**src/rtl/la_ctrl_pkg.sv**
```systemverilog
// Shared types for the logic-analyzer select controller: FSM states, select width
// and the scan-order helper.
package la_ctrl_pkg;

  localparam int LA_SEL_W = 4;

  typedef enum logic [1:0] {
    LA_IDLE,
    LA_BLANK,
    LA_COMMIT
  } la_state_t;

  // Next slot in scan order, wrapping from the last team back to slot 0.
  function automatic logic [LA_SEL_W-1:0] la_next_slot(input logic [LA_SEL_W-1:0] cur,
                                                       input int num_teams);
    if (int'(cur) >= num_teams) begin
      return '0;
    end
    return cur + 1'b1;
  endfunction

endpackage

```
**src/rtl/la_dwell_timer.sv**
```systemverilog
// Dwell counter for auto-scan: counts enabled cycles and flags the last cycle of a
// dwell period. A dwell of 0 behaves like 1. Clear or disable returns the count to 0.
module la_dwell_timer #(
  parameter int DWELL_W = 16
) (
  input  logic               clk,
  input  logic               nrst,
  input  logic               en_i,
  input  logic               clr_i,
  input  logic [DWELL_W-1:0] dwell_i,
  output logic               expire_o
);

  logic [DWELL_W-1:0] cnt_q;
  logic [DWELL_W-1:0] cnt_d;
  logic [DWELL_W-1:0] last_cnt;

  assign last_cnt = (dwell_i == '0) ? '0 : dwell_i - 1'b1;
  assign expire_o = en_i && !clr_i && (cnt_q == last_cnt);

  always_comb begin
    cnt_d = cnt_q;
    if (clr_i || !en_i || expire_o) begin
      cnt_d = '0;
    end else begin
      cnt_d = cnt_q + 1'b1;
    end
  end

  always_ff @(posedge clk or negedge nrst) begin
    if (!nrst) begin
      cnt_q <= '0;
    end else begin
      cnt_q <= cnt_d;
    end
  end

endmodule

```
**src/rtl/la_sel_ctrl.sv**
```systemverilog
// Logic-analyzer select controller: blanks la_valid around every select change so the
// consumer never samples a half-switched mux. Auto-scan is built only with LA_SEL_SCAN_EN.
module la_sel_ctrl
  import la_ctrl_pkg::*;
#(
  parameter int NUM_TEAMS    = 12,
  parameter int BLANK_CYCLES = 4,
  parameter int DWELL_W      = 16
) (
  input  logic                clk,
  input  logic                nrst,
  input  logic                cfg_wr_en,
  input  logic [LA_SEL_W-1:0] cfg_sel,
  input  logic                cfg_scan_en,
  input  logic [DWELL_W-1:0]  cfg_dwell,
  input  logic                err_clr,
  output logic [LA_SEL_W-1:0] la_sel,
  output logic                la_valid,
  output logic                busy,
  output logic                sel_err
);

  localparam int BCW = (BLANK_CYCLES > 1) ? $clog2(BLANK_CYCLES) : 1;
  localparam logic [BCW-1:0] BLANK_LAST = BCW'(BLANK_CYCLES - 1);

  la_state_t           state_q, state_d;
  logic [BCW-1:0]      blank_cnt_q, blank_cnt_d;
  logic [LA_SEL_W-1:0] sel_q, sel_d;
  logic [LA_SEL_W-1:0] tgt_q, tgt_d;
  logic [LA_SEL_W-1:0] pend_q, pend_d;
  logic                pend_v_q, pend_v_d;
  logic                err_q, err_d;

  logic                wr_ok;
  logic                wr_bad;
  logic                req_v;
  logic [LA_SEL_W-1:0] req_sel;
  logic                scan_step;

  assign wr_bad  = cfg_wr_en && (int'(cfg_sel) > NUM_TEAMS);
  assign wr_ok   = cfg_wr_en && !wr_bad;
  // A fresh write is newer than anything parked in pending, so it takes precedence.
  assign req_v   = wr_ok || pend_v_q;
  assign req_sel = wr_ok ? cfg_sel : pend_q;

`ifdef LA_SEL_SCAN_EN
  la_dwell_timer #(
    .DWELL_W (DWELL_W)
  ) u_dwell (
    .clk      (clk),
    .nrst     (nrst),
    .en_i     ((state_q == LA_IDLE) && cfg_scan_en),
    .clr_i    (req_v),
    .dwell_i  (cfg_dwell),
    .expire_o (scan_step)
  );
`else
  logic unused_scan_cfg;
  assign unused_scan_cfg = cfg_scan_en ^ (^cfg_dwell);
  assign scan_step       = 1'b0;
`endif

  always_comb begin
    state_d     = state_q;
    blank_cnt_d = blank_cnt_q;
    sel_d       = sel_q;
    tgt_d       = tgt_q;
    pend_d      = pend_q;
    pend_v_d    = pend_v_q;
    err_d       = err_q;

    if (wr_bad) begin
      err_d = 1'b1;
    end else if (err_clr) begin
      err_d = 1'b0;
    end

    case (state_q)
      LA_IDLE: begin
        blank_cnt_d = '0;
        if (req_v) begin
          pend_v_d = 1'b0;
          if (req_sel != sel_q) begin
            tgt_d   = req_sel;
            state_d = LA_BLANK;
          end
        end else if (scan_step) begin
          tgt_d   = la_next_slot(sel_q, NUM_TEAMS);
          state_d = LA_BLANK;
        end
      end
      LA_BLANK: begin
        if (wr_ok) begin
          pend_d   = cfg_sel;
          pend_v_d = 1'b1;
        end
        // The select is loaded on the way into COMMIT so it is already stable
        // during the COMMIT cycle, one cycle before la_valid returns.
        if (blank_cnt_q == BLANK_LAST) begin
          sel_d   = tgt_q;
          state_d = LA_COMMIT;
        end else begin
          blank_cnt_d = blank_cnt_q + 1'b1;
        end
      end
      LA_COMMIT: begin
        if (wr_ok) begin
          pend_d   = cfg_sel;
          pend_v_d = 1'b1;
        end
        state_d = LA_IDLE;
      end
      default: begin
        state_d = LA_IDLE;
      end
    endcase
  end

  always_ff @(posedge clk or negedge nrst) begin
    if (!nrst) begin
      state_q     <= LA_IDLE;
      blank_cnt_q <= '0;
      sel_q       <= '0;
      tgt_q       <= '0;
      pend_q      <= '0;
      pend_v_q    <= 1'b0;
      err_q       <= 1'b0;
    end else begin
      state_q     <= state_d;
      blank_cnt_q <= blank_cnt_d;
      sel_q       <= sel_d;
      tgt_q       <= tgt_d;
      pend_q      <= pend_d;
      pend_v_q    <= pend_v_d;
      err_q       <= err_d;
    end
  end

  assign la_sel   = sel_q;
  assign la_valid = (state_q == LA_IDLE);
  assign busy     = !la_valid;
  assign sel_err  = err_q;

endmodule

```
**config.mk**
```make
export PLATFORM = asap7
export DESIGN_NAME = la_sel_ctrl
export DESIGN_NICKNAME = d
export VERILOG_FILES = /design/src/rtl/la_ctrl_pkg.sv /design/src/rtl/la_dwell_timer.sv /design/src/rtl/la_sel_ctrl.sv
export SDC_FILE = /design/constraint.sdc
export NUM_CORES = 1
export LEC_CHECK = 0
export BUFFER_PORTS_ARGS = -buffer_cell BUFx3_ASAP7_75t_R
export CORE_AREA = 2 2 8.2 8.4
export CORNER = TC
export CTS_BUF_LIST = BUFx4_ASAP7_75t_R BUFx8_ASAP7_75t_R
export DETAILED_ROUTE_END_ITERATION = 10
export DIE_AREA = 0 0 10.2 10.4
export GPL_ROUTABILITY_DRIVEN = 1
export HOLD_SLACK_MARGIN = 10.0
export MAX_ROUTING_LAYER = M5
export PLACE_DENSITY = 0.72
export SYNTH_ARGS = -nofsm -noshare
export SYNTH_HDL_FRONTEND = slang
export SYNTH_SLANG_ARGS = --single-unit
```
**constraint.sdc**
```tcl
# times in ps, capacitances in fF
create_clock -name clk -period 230 [get_ports clk]
set_input_delay 46 -clock clk [delete_from_list [all_inputs] [get_ports clk]]
set_output_delay 46 -clock clk [all_outputs]
set_load 5 [all_outputs]
```
# Yosys cells after proc, flatten, opt, wreduce, memory -nomap -nowiden
# Cells that the tools add are included.
[word_totals]
register_bits = 18
wordCells = 47
input_bits = 25
[classes]
magnitude_cmp = 1
n_reduce_logical = 15
mux = 14
n_eq_ne = 9
n_addsub = 1
[op_table]
columns = ["cell", "n"]
rows = [
  ["two-way mux 4 bit", 3],
  ["AND reduction 3 bit", 3],
  ["two-way mux 2 bit", 4],
  ["case mux 2 bit (2 select lines)", 2],
  ["inequality test 2 x 1 -> 1 bit, second input constant", 3],
  ["nonzero test 2 bit", 3],
  ["== test 2 bit, second input constant", 2],
  ["greater-than comparator 4 bit, second input constant", 1],
  ["two-way mux 1 bit", 4],
  ["inequality test 2 bit, second input constant", 2],
  ["inequality test 4 bit", 1],
  ["AND reduction 2 bit", 2],
  ["adder 2 x 1 -> 2 bit, second input constant", 1],
  ["== test 2 x 1 -> 1 bit, second input constant", 1],
  ["logical AND 1 bit", 2],
  ["zero test 1 bit", 2],
  ["zero test 2 bit", 1],
  ["case mux 1 bit (2 select lines)", 1],
  ["OR reduction 2 bit", 1],
  ["logical OR 1 bit", 1],
]

# Depth between registers and ports, before layout
# Gate-level depths: netlist of run 1.
[logic_depth]
ltp_word = 9
depth_mapped = 6
ltp_nobuf = 6

# Worst setup path after synthesis of run 1
# No wires, ideal clock.
[synth_timing]
kind = "flip-flop to flip-flop"
startpoint = "reg state_q[1]"
endpoint = "reg tgt_q[0]"
stages_incl_launch_ff = 5
arrival_time_ps = 216.5
required_time_ps = 211.1
setup_time_ps = 18.9
path_slack_ps = -5.4
n_path_buf = 0
cell_sequence = "DFFASRHQNx1 > NAND2x1 > AO21x1 > AO211x2 > OA21x2"
[synth_between]
elab_chain_len = 2
[synth_lines]
columns = ["element", "line", "rtl"]
rows = [
  ["from (decl)", "la_sel_ctrl.sv:26", "la_state_t state_q, state_d;"],
  ["from (signal assigned)", "la_sel_ctrl.sv:129", "state_q <= state_d;"],
  ["zero test 2 bit", "la_sel_ctrl.sv:78", "case (state_q)"],
  ["AND reduction 3 bit (no source line)", "n/a", ""],
  ["to (signal assigned)", "la_sel_ctrl.sv:132", "tgt_q <= tgt_d;"],
  ["to (decl)", "la_sel_ctrl.sv:29", "logic [LA_SEL_W-1:0] tgt_q, tgt_d;"],
]
# No other way between the ends.
# A chain may end at the register's enable or synchronous reset.

# Final worst setup path of run 1
[layout_timing]
startpoint = "reg state_q[1]"
endpoint = "out la_valid"
[layout_between]
elab_chain_len = 1
[layout_lines]
columns = ["element", "line", "rtl"]
rows = [
  ["zero test 2 bit", "la_sel_ctrl.sv:140", "assign la_valid = (state_q == LA_IDLE);"],
  ["to (decl)", "la_sel_ctrl.sv:18", "output logic la_valid,"],
]
# No other way between the ends.

==> results.txt, run 1 <==
Worst setup EP type: primary output
CP max stage delay: 72 ps
share of layout cells above drive strength 1: 42.7%
synthesized area per cell: 0.142 um^2
total track usage: 4.18%
crit-path max FO: 5
# rows: 23
CP Class: flip-flop to primary output
ANT cells: 0
Simple-Gate Fraction of Synth Area: 17.0%
sequential area share after synthesis: 45.9%
Layout Utilization: 51.9%
Core Area: 37.9 um^2
GR Util M2: 6.48%
die area: 106 um^2
H-tree levels: 1
M4 usage: 1.56%
CTS clock-pin slew for the worst setup and hold paths: 21 ps
worst vdd ir: 7270 uV
ys flop type: DFFASRHQNx1
xor and xnor area share after synthesis: 1.08%
IO Port Bufs: 14
fraction of registers with async set/reset: 100%
Tot Pwr: 572 uW
Starting Density: 39.2%
clock latency at the later pin of the worst-skew pair: 51 ps
Critical Path AT: 183 ps
GRT busiest layer: M2
Final HPWL DP: 212 um
antenna-violating nets left: 0
boundary pin count: 32
CTS Sinks: 18
largest family of logic cells by synthesized area: compound AO/OA/AOI/OAI gates
DP Area: 18.6 um^2
GP Congestion: 0.522
multi-input logic area: 7.16 um^2
via count: 1054
crit-path cells: NAND2x2 > INVx2 > BUFx6f
Layout Cells excl Fill: 196
Worst Clk Skew: 2.48 ps
commonest non-fill, non-tap cell in the layout: BUFx3
total grt overflow: 0
CP Launch Type: flip-flop
TritonRoute pass-1 iters: 2
CTS max path bufs: 2
Leakage: 13.0 nW
CTS Buf Count: 3
via/cell ratio: 5.38
Yosys warning count: 1
largest net degree at the start of global routing: 19
1st-iter DRT viols: 21
relative slew slack: 75.2%
leading cell types in the layout, fill and taps excluded: 22 x BUFx3, 18 x DFFASRHQNx1, 18 x TIEHIx1
data required time of the worst path: 184 ps
DRT Wirelength: 276 um
fin crit period: 229 ps
vias in the first global route: 1040
Yosys reg bits: 18
HP Class: input pin to flip-flop
total negative slack: 0 ps
die height: 10.4 um
PwrDens: 29000 mW/mm^2
Fill cells: 215
post-route clock period utilization: 99.6%
area grow syn2layout: 32.3%
Final Max Slew Viols: 0
global-route wire length before repair: 448 um
Synth Instances: 105
Compound-Gate Fraction of Synth Area: 29.5%
status: completed
synthesized area: 14.9 um^2
sequential cell area: 6.82 um^2
adder-cell share of the synthesized area: 0%
Routed WL per cell: 1.41 um
RSZ-0062 raised after global routing: true
Final Hold Fails: 0
Setup violations, final: 0
Max-Cap Viols: 0
CTS tree: built
Tightest Pin Transition: 79.5 ps
area share of the largest cell type after synthesis: 45.9%
Cell variety after synth: 24
layout net count: 176
Area contributors post-synth: DFFASRHQNx1 46%, OA21x2 8.9%, AO21x1 5.9%
grt M3 use: 6.32%
area leader, netlist: DFFASRHQNx1
Placed Cells: 186
fmax: 4360 MHz
root buf cell: BUFx4
Final Cell Area: 19.7 um^2
width of the die: 10.2 um
drt drc: 0
Slowest cell on crit path: DFFASRHQNx1
-- power breakdown --
| group | leakage (nW) | switching, mW | internal (mW) | total (mW) |
|---|---|---|---|---|
| sequential | 3.22 | 0.0279 | 0.155 | 0.183 |
| clock | 0.597 | 0.0291 | 0.0381 | 0.0672 |
| combinational | 9.17 | 0.162 | 0.159 | 0.321 |
| total | 13.0 | 0.219 | 0.352 | 0.572 |
-- timing repair --
item	CTS	global route
pin swaps	1	3
gates resized for setup	0	5
hold endpoints to repair	18	0
hold buffers	2	0
setup endpoints to repair	2	11
setup buffers	3	2
-- synth_stat cells (all sizes together) (2+ instances only) --
library cell  count
AO21             10
AND2              4
OA211             4
OAI21             4
OR2               4
NAND2             6
INV              19
AOI21             2
AO221             2
NOR2              6
NAND3             2
OA21             13
AND4              2
AO211             2
OR3               2
DFFASRHQN        18
-- routing by layer --
metal / wire length (um) / share of wire [%] / up-vias
M1: - / - / 425
M2: 106 / 38 / 575
M3: 132 / 48 / 42
M4: 21 / 7.6 / 12
M5: 15 / 5.4 / 0
M6: 0 / 0 / 0
M7: 0 / 0 / -
-- critical path, delay by kind of cell, from the launching register on --
kind | cells | cell delay, ps
buffers and inverters | 2 | 31
flip-flops | 1 | 72
AND/OR/NAND/NOR | 1 | 27
-- final cells by class --
class / count / area share, %
Timing Repair Buffer: 25 / 11.3
Sequential cell: 18 / 34.7
Tap cell: 46 / 6.81
Clock buffer: 4 / 2.44
Multi-Input combinational cell: 66 / 36.4
Inverter: 19 / 4.44
Tie cell: 18 / 4.00
-- registers in the layout, summed over array words and instances (netlist names) --
| register | flops |
|---|---|
| sel_err | 1 |
| blank_cnt_q | 2 |
| la_sel | 4 |
| pend_v_q | 1 |
| tgt_q | 4 |
| state_q | 2 |
| pend_q | 4 |
-- worst paths after layout --
| path | startpoint | slack (ps) | endpoint | cells past startpoint |
|---|---|---|---|---|
| worst max-delay path | state_q[1] | 0.9 | la_valid | 3 |
| worst min-delay path | err_clr | 14 | sel_err | 3 |
| worst max register to register | pend_q[0] | 6 | tgt_q[3] | 5 |
| worst min register to register | sel_err | 68 | sel_err | 2 |
| max in group asynchronous | nrst | 177 | blank_cnt_q[1] | 3 |
| min in group asynchronous | nrst | 31 | la_sel[0] | 3 |
-- stage by stage --
step	setup slack, ps	hold WS [ps]
2_1_floorplan	3.07	24.8
3_3_place_gp	-19.9	51.0
3_5_place_dp	-20.9	51.3
4_1_cts	-2.33	13.5
5_1_grt	-6.83	13.9
6_report	0.876	13.7
-- cell families (layout without fill, tap and decap cells) --
kind of cell | after synthesis | in the layout
flops | 18 | 18
buf+inv | 20 | 48
simple gates | 26 | 26
other cells | 1 | 18
compound gates | 39 | 39
xor+xnor | 1 | 1
Power figures use the tool's default switching activity.
==> inputs of run 2 (changes only) <==
--- a/config.mk
+++ b/config.mk
@@ -15,6 +15,7 @@
 export HOLD_SLACK_MARGIN = 10.0
 export MAX_ROUTING_LAYER = M5
 export PLACE_DENSITY = 0.72
+export RECOVER_POWER = 50
 export SYNTH_ARGS = -nofsm -noshare
 export SYNTH_HDL_FRONTEND = slang
 export SYNTH_SLANG_ARGS = --single-unit
==> results.txt, run 2 (same netlist as run 1, synthesis figures left out) <==
status: completed (unchanged)
worst vdd ir: 7270 uV (about the same)
CTS tree: built (unchanged)
# rows: 23 (unchanged)
total grt overflow: 0 (unchanged)
M2 wire length: 106 um (unchanged)
CP max stage delay: 72 ps (about the same)
IO Port Bufs: 14 (unchanged)
clock latency at the later pin of the worst-skew pair: 51 ps (about the same)
CP top delay family: flip-flops (unchanged)
multi-input logic area: 7.16 um^2 (unchanged)
WL M3: 132 um (unchanged)
die height: 10.4 um (unchanged)
die area: 106 um^2 (unchanged)
Worst setup EP type: primary output (unchanged)
Core Area: 37.9 um^2 (unchanged)
Setup violations, final: 0 (unchanged)
1st-iter DRT viols: 21 (unchanged)
DP Area: 18.6 um^2 (unchanged)
GP Congestion: 0.522 (unchanged)
Fill cells: 214 (was 215)
Slowest cell on crit path: DFFASRHQNx1 (unchanged)
Final Max Slew Viols: 0 (unchanged)
CP Class: flip-flop to primary output (unchanged)
total track usage: 4.18% (unchanged)
width of the die: 10.2 um (unchanged)
TritonRoute pass-1 iters: 2 (unchanged)
leading cell types in the layout, fill and taps excluded: 21 x BUFx3, 18 x DFFASRHQNx1, 18 x TIEHIx1 (was 22 x BUFx3, 18 x DFFASRHQNx1, 18 x TIEHIx1)
via/cell ratio: 5.38 (unchanged)
CTS clock-pin slew for the worst setup and hold paths: 21 ps (about the same)
Max-Cap Viols: 0 (unchanged)
largest net degree at the start of global routing: 19 (unchanged)
Final Hold Fails: 0 (unchanged)
ANT cells: 0 (unchanged)
Routed WL per cell: 1.41 um (unchanged)
Tightest Pin Transition: 79.5 ps (about the same)
post-route clock period utilization: 99.6% (unchanged)
crit-path max FO: 5 (unchanged)
WP buf/inv: 2 (unchanged)
CTS Buf Count: 3 (unchanged)
antenna-violating nets left: 0 (unchanged)
data required time of the worst path: 184 ps (about the same)
DRT Wirelength: 276 um (unchanged)
CTS Sinks: 18 (unchanged)
global-route wire length before repair: 448 um (unchanged)
fin crit period: 229 ps (unchanged)
area grow syn2layout: 32.3% (about the same)
RSZ-0062 raised after global routing: true (unchanged)
Final Cell Area: 19.7 um^2 (about the same)
H-tree levels: 1 (unchanged)
Placed Cells: 186 (unchanged)
crit-path cells: NAND2x2 > INVx2 > BUFx6f (unchanged)
via count: 1054 (unchanged)
vias in the first global route: 1040 (unchanged)
drt drc: 0 (unchanged)
CTS max path bufs: 2 (unchanged)
Worst Clk Skew: 2.48 ps (unchanged)
M4 wire length: 21 um (unchanged)
Critical Path AT: 183 ps (about the same)
PwrDens: 29100 mW/mm^2 (was 29000 mW/mm^2)
commonest non-fill, non-tap cell in the layout: BUFx3 (unchanged)
layout net count: 176 (unchanged)
hold slack: 13.7 ps (unchanged)
Tot Pwr: 572 uW (about the same)
Layout Cells excl Fill: 196 (unchanged)
boundary pin count: 32 (unchanged)
share of layout cells above drive strength 1: 42.7% (unchanged)
fmax: 4360 MHz (unchanged)
sequential cell area: 6.82 um^2 (unchanged)
root buf cell: BUFx4 (unchanged)
CP Launch Type: flip-flop (unchanged)
Starting Density: 39.2% (unchanged)
relative slew slack: 75.2% (about the same)
Leakage: 12.9 nW (was 13.0 nW)
Final HPWL DP: 212 um (unchanged)
HP Class: input pin to flip-flop (unchanged)
run 2: cell count changes in the layout (fill, tap and decap cells not counted):
cell	change
BUFx2	+1
BUFx3	-1
run 2: path summary, 6_finish.rpt:
path                                  from              to  slack (ps)  cells past startpoint
worst min-delay path               err_clr         sel_err          14                      3
worst max-delay path            state_q[1]        la_valid         0.9                      3
max in group asynchronous             nrst  blank_cnt_q[1]         176                      3
worst min register to register     sel_err         sel_err          68                      2
worst max register to register   pend_q[0]        tgt_q[3]           6                      5
min in group asynchronous             nrst       la_sel[0]          32                      3
run 2: area by class of cell:
cell class | count | share of cell area (%)
sequential | 18 | 34.7
inverter | 19 | 4.45
timing repair buffer | 25 | 11.2
multi-input combinational | 66 | 36.4
tie | 18 | 4.00
tap | 46 | 6.82
clock buffer | 4 | 2.45
run 2: power by group:
group / switching [mW] / internal, mW
Clock: 0.0291 / 0.0381
Combinational: 0.162 / 0.159
Sequential: 0.0279 / 0.155
Total: 0.219 / 0.352
run 2: worst register-to-register path: stages, from the launching register on:
cell,delay (ps)
DFFASRHQNx1,63
OA21x2,30
OR3x1,17
AND4x2,45
AO221x1,33
OA21x2,23
run 2: metal layers:
metal	global-route usage, %	share of wire (%)
M7	-	0
M6	-	0
M5	1.35	5.4
M4	1.56	7.6
M3	6.32	48
M2	6.48	38
run 2: per-stage QoR:
step	setup slack [ps]	util, %	TNS, ps
2_1_floorplan	3.07	-	0
5_1_grt	-6.83	51.9	-13.6
3_5_place_dp	-20.9	49.1	-89.6
4_1_cts	-2.33	51.2	-2.33
3_3_place_gp	-19.9	49.1	-84.3
6_report	0.876	51.9	0
run 2: what timing repair did:
action                                  in CTS  in global routing
endpoints found under the setup margin       2                 11
resized for setup                            0                  5
endpoints found under the hold margin       18                  0
pin swaps                                    1                  3
hold buffers                                 2                  0
setup buffers                                3                  2
cloned                                       0                  0
==> inputs of run 3 (changes only) <==
--- a/config.mk
+++ b/config.mk
@@ -6,15 +6,15 @@
 export NUM_CORES = 1
 export LEC_CHECK = 0
 export BUFFER_PORTS_ARGS = -buffer_cell BUFx3_ASAP7_75t_R
-export CORE_AREA = 2 2 8.2 8.4
+export CORE_AREA = 2 2 8.7 8.9
 export CORNER = TC
 export CTS_BUF_LIST = BUFx4_ASAP7_75t_R BUFx8_ASAP7_75t_R
 export DETAILED_ROUTE_END_ITERATION = 10
-export DIE_AREA = 0 0 10.2 10.4
+export DIE_AREA = 0 0 10.7 10.9
 export GPL_ROUTABILITY_DRIVEN = 1
 export HOLD_SLACK_MARGIN = 10.0
 export MAX_ROUTING_LAYER = M5
-export PLACE_DENSITY = 0.72
+export PLACE_DENSITY = 0.65
 export RECOVER_POWER = 50
 export SYNTH_ARGS = -nofsm -noshare
 export SYNTH_HDL_FRONTEND = slang
==> results.txt, run 3 (same netlist as run 1, synthesis figures left out) <==
WP buf/inv: 2 (unchanged)
total track usage: 3.97% (was 4.18%)
Slowest cell on crit path: DFFASRHQNx1 (unchanged)
Layout Cells excl Fill: 199 (was 196)
# rows: 24 (was 23)
crit-path max FO: 4 (was 5)
worst vdd ir: 4720 uV (was 7270 uV)
Worst setup EP type: primary output (unchanged)
boundary pin count: 32 (unchanged)
Routed WL per cell: 1.43 um (was 1.41 um)
Reg2Reg Setup Slack: 5 ps (was 6 ps)
CP Class: flip-flop to primary output (unchanged)
Worst Clk Skew: 2.36 ps (was 2.48 ps)
vias in the first global route: 1007 (was 1040)
Placed Cells: 189 (was 186)
hold path depth: 3 (unchanged)
RSZ-0062 raised after global routing: true (unchanged)
status: completed (unchanged)
ANT cells: 0 (unchanged)
Max-Cap Viols: 0 (unchanged)
Worst R2R Path Depth: 5 (unchanged)
CTS clock-pin slew for the worst setup and hold paths: 20 ps (was 21 ps)
IO Port Bufs: 14 (unchanged)
area grow syn2layout: 32.0% (was 32.3%)
via/cell ratio: 5.53 (was 5.38)
die area: 117 um^2 (was 106 um^2)
PwrDens: 28000 mW/mm^2 (was 29100 mW/mm^2)
final worst slack: 1.76 ps (was 0.876 ps)
DRT Wirelength: 284 um (was 276 um)
HP Class: input pin to flip-flop (unchanged)
fmax: 4380 MHz (was 4360 MHz)
die height: 10.9 um (was 10.4 um)
width of the die: 10.7 um (was 10.2 um)
Crit path depth: 3 (unchanged)
Tot Pwr: 550 uW (was 572 uW)
M2 wire length: 118 um (was 106 um)
commonest non-fill, non-tap cell in the layout: BUFx3 (unchanged)
Starting Density: 34.6% (was 39.2%)
CTS max path bufs: 2 (unchanged)
via count: 1100 (was 1054)
Final Max Slew Viols: 0 (unchanged)
hold slack: 15.3 ps (was 13.7 ps)
Layout Utilization: 45.6% (was 51.9%)
antenna-violating nets left: 0 (unchanged)
total grt overflow: 0 (unchanged)
Final HPWL DP: 213 um (was 212 um)
drt drc: 0 (unchanged)
CP max stage delay: 71 ps (was 72 ps)
post-route clock period utilization: 99.2% (was 99.6%)
Critical Path AT: 182 ps (was 183 ps)
clock latency at the later pin of the worst-skew pair: 51 ps (about the same)
layout net count: 178 (was 176)
Tightest Pin Transition: 50.7 ps (was 79.5 ps)
DP Area: 18.7 um^2 (was 18.6 um^2)
crit-path cells: NAND2x2 > INVx1 > BUFx3 (was NAND2x2 > INVx2 > BUFx6f)
Final Hold Fails: 0 (unchanged)
total negative slack: 0 ps (unchanged)
Final Cell Area: 19.6 um^2 (was 19.7 um^2)
relative slew slack: 84.2% (was 75.2%)
data required time of the worst path: 184 ps (about the same)
TritonRoute pass-1 iters: 2 (unchanged)
Leakage: 12.7 nW (was 12.9 nW)
global-route wire length before repair: 465 um (was 448 um)
H-tree levels: 1 (unchanged)
CTS Buf Count: 3 (unchanged)
CTS tree: built (unchanged)
root buf cell: BUFx4 (unchanged)
M4 wire length: 24 um (was 21 um)
1st-iter DRT viols: 23 (was 21)
leading cell types in the layout, fill and taps excluded: 23 x BUFx3, 18 x DFFASRHQNx1, 18 x TIEHIx1 (was 21 x BUFx3, 18 x DFFASRHQNx1, 18 x TIEHIx1)
largest net degree at the start of global routing: 12 (was 19)
GP Congestion: 0.598 (was 0.522)
Core Area: 43.0 um^2 (was 37.9 um^2)
Setup Slack @ Placement: -19.5 ps (was -20.9 ps)
share of layout cells above drive strength 1: 41.7% (was 42.7%)
fin crit period: 228 ps (was 229 ps)
Setup violations, final: 0 (unchanged)
CP top delay family: flip-flops (unchanged)
WL M3: 129 um (was 132 um)
CP Launch Type: flip-flop (unchanged)
CTS Sinks: 18 (unchanged)
## run 3: timing repair
item                                    4_1_cts  5_1_grt
endpoints found under the setup margin        2        6
setup buffers                                 2        3
resized for setup                             0        1
pin swaps                                     1        1
hold buffers                                  3        0
hold endpoints to repair                     18        0
## run 3: per-layer routing
| layer | GRT usage, % | vias up | share of wire (%) |
|---|---|---|---|
| M4 | 1.62 | 11 | 8.5 |
| M2 | 6.84 | 610 | 42 |
| M3 | 5.58 | 51 | 45 |
| M1 | - | 428 | - |
| M5 | 0.903 | 0 | 4.2 |
| M7 | - | - | 0 |
| M6 | - | 0 | 0 |
## run 3: worst register-to-register path, stage delays in order (launching register included)
cell         delay [ps]
DFFASRHQNx1          62
OA21x2               29
OR3x1                18
AND4x2               46
AO221x1              32
OA21x2               23
## run 3: power breakdown
part	switching (mW)	total [mW]	internal, mW
logic	0.161	0.316	0.155
registers	0.0277	0.183	0.155
clock network	0.0267	0.0505	0.0238
## run 3: final cells by class
cell class | count | area, um^2
clock buffers | 3 | 0.306
well taps | 48 | 1.40
multi-input cells | 66 | 7.14
flip-flops and latches | 18 | 6.82
repair buffers | 27 | 2.30
fillers | 237 | 23.4
tie cells | 18 | 0.787
inverters | 19 | 0.860
## run 3: path summary, 6_finish.rpt
check	startpoint	end
setup / recovery	state_q[1]	la_valid
hold reg to reg	sel_err	sel_err
setup reg to reg	pend_q[0]	tgt_q[3]
max in group asynchronous	nrst	pend_q[3]
hold / removal	err_clr	sel_err
min in group asynchronous	nrst	la_sel[3]
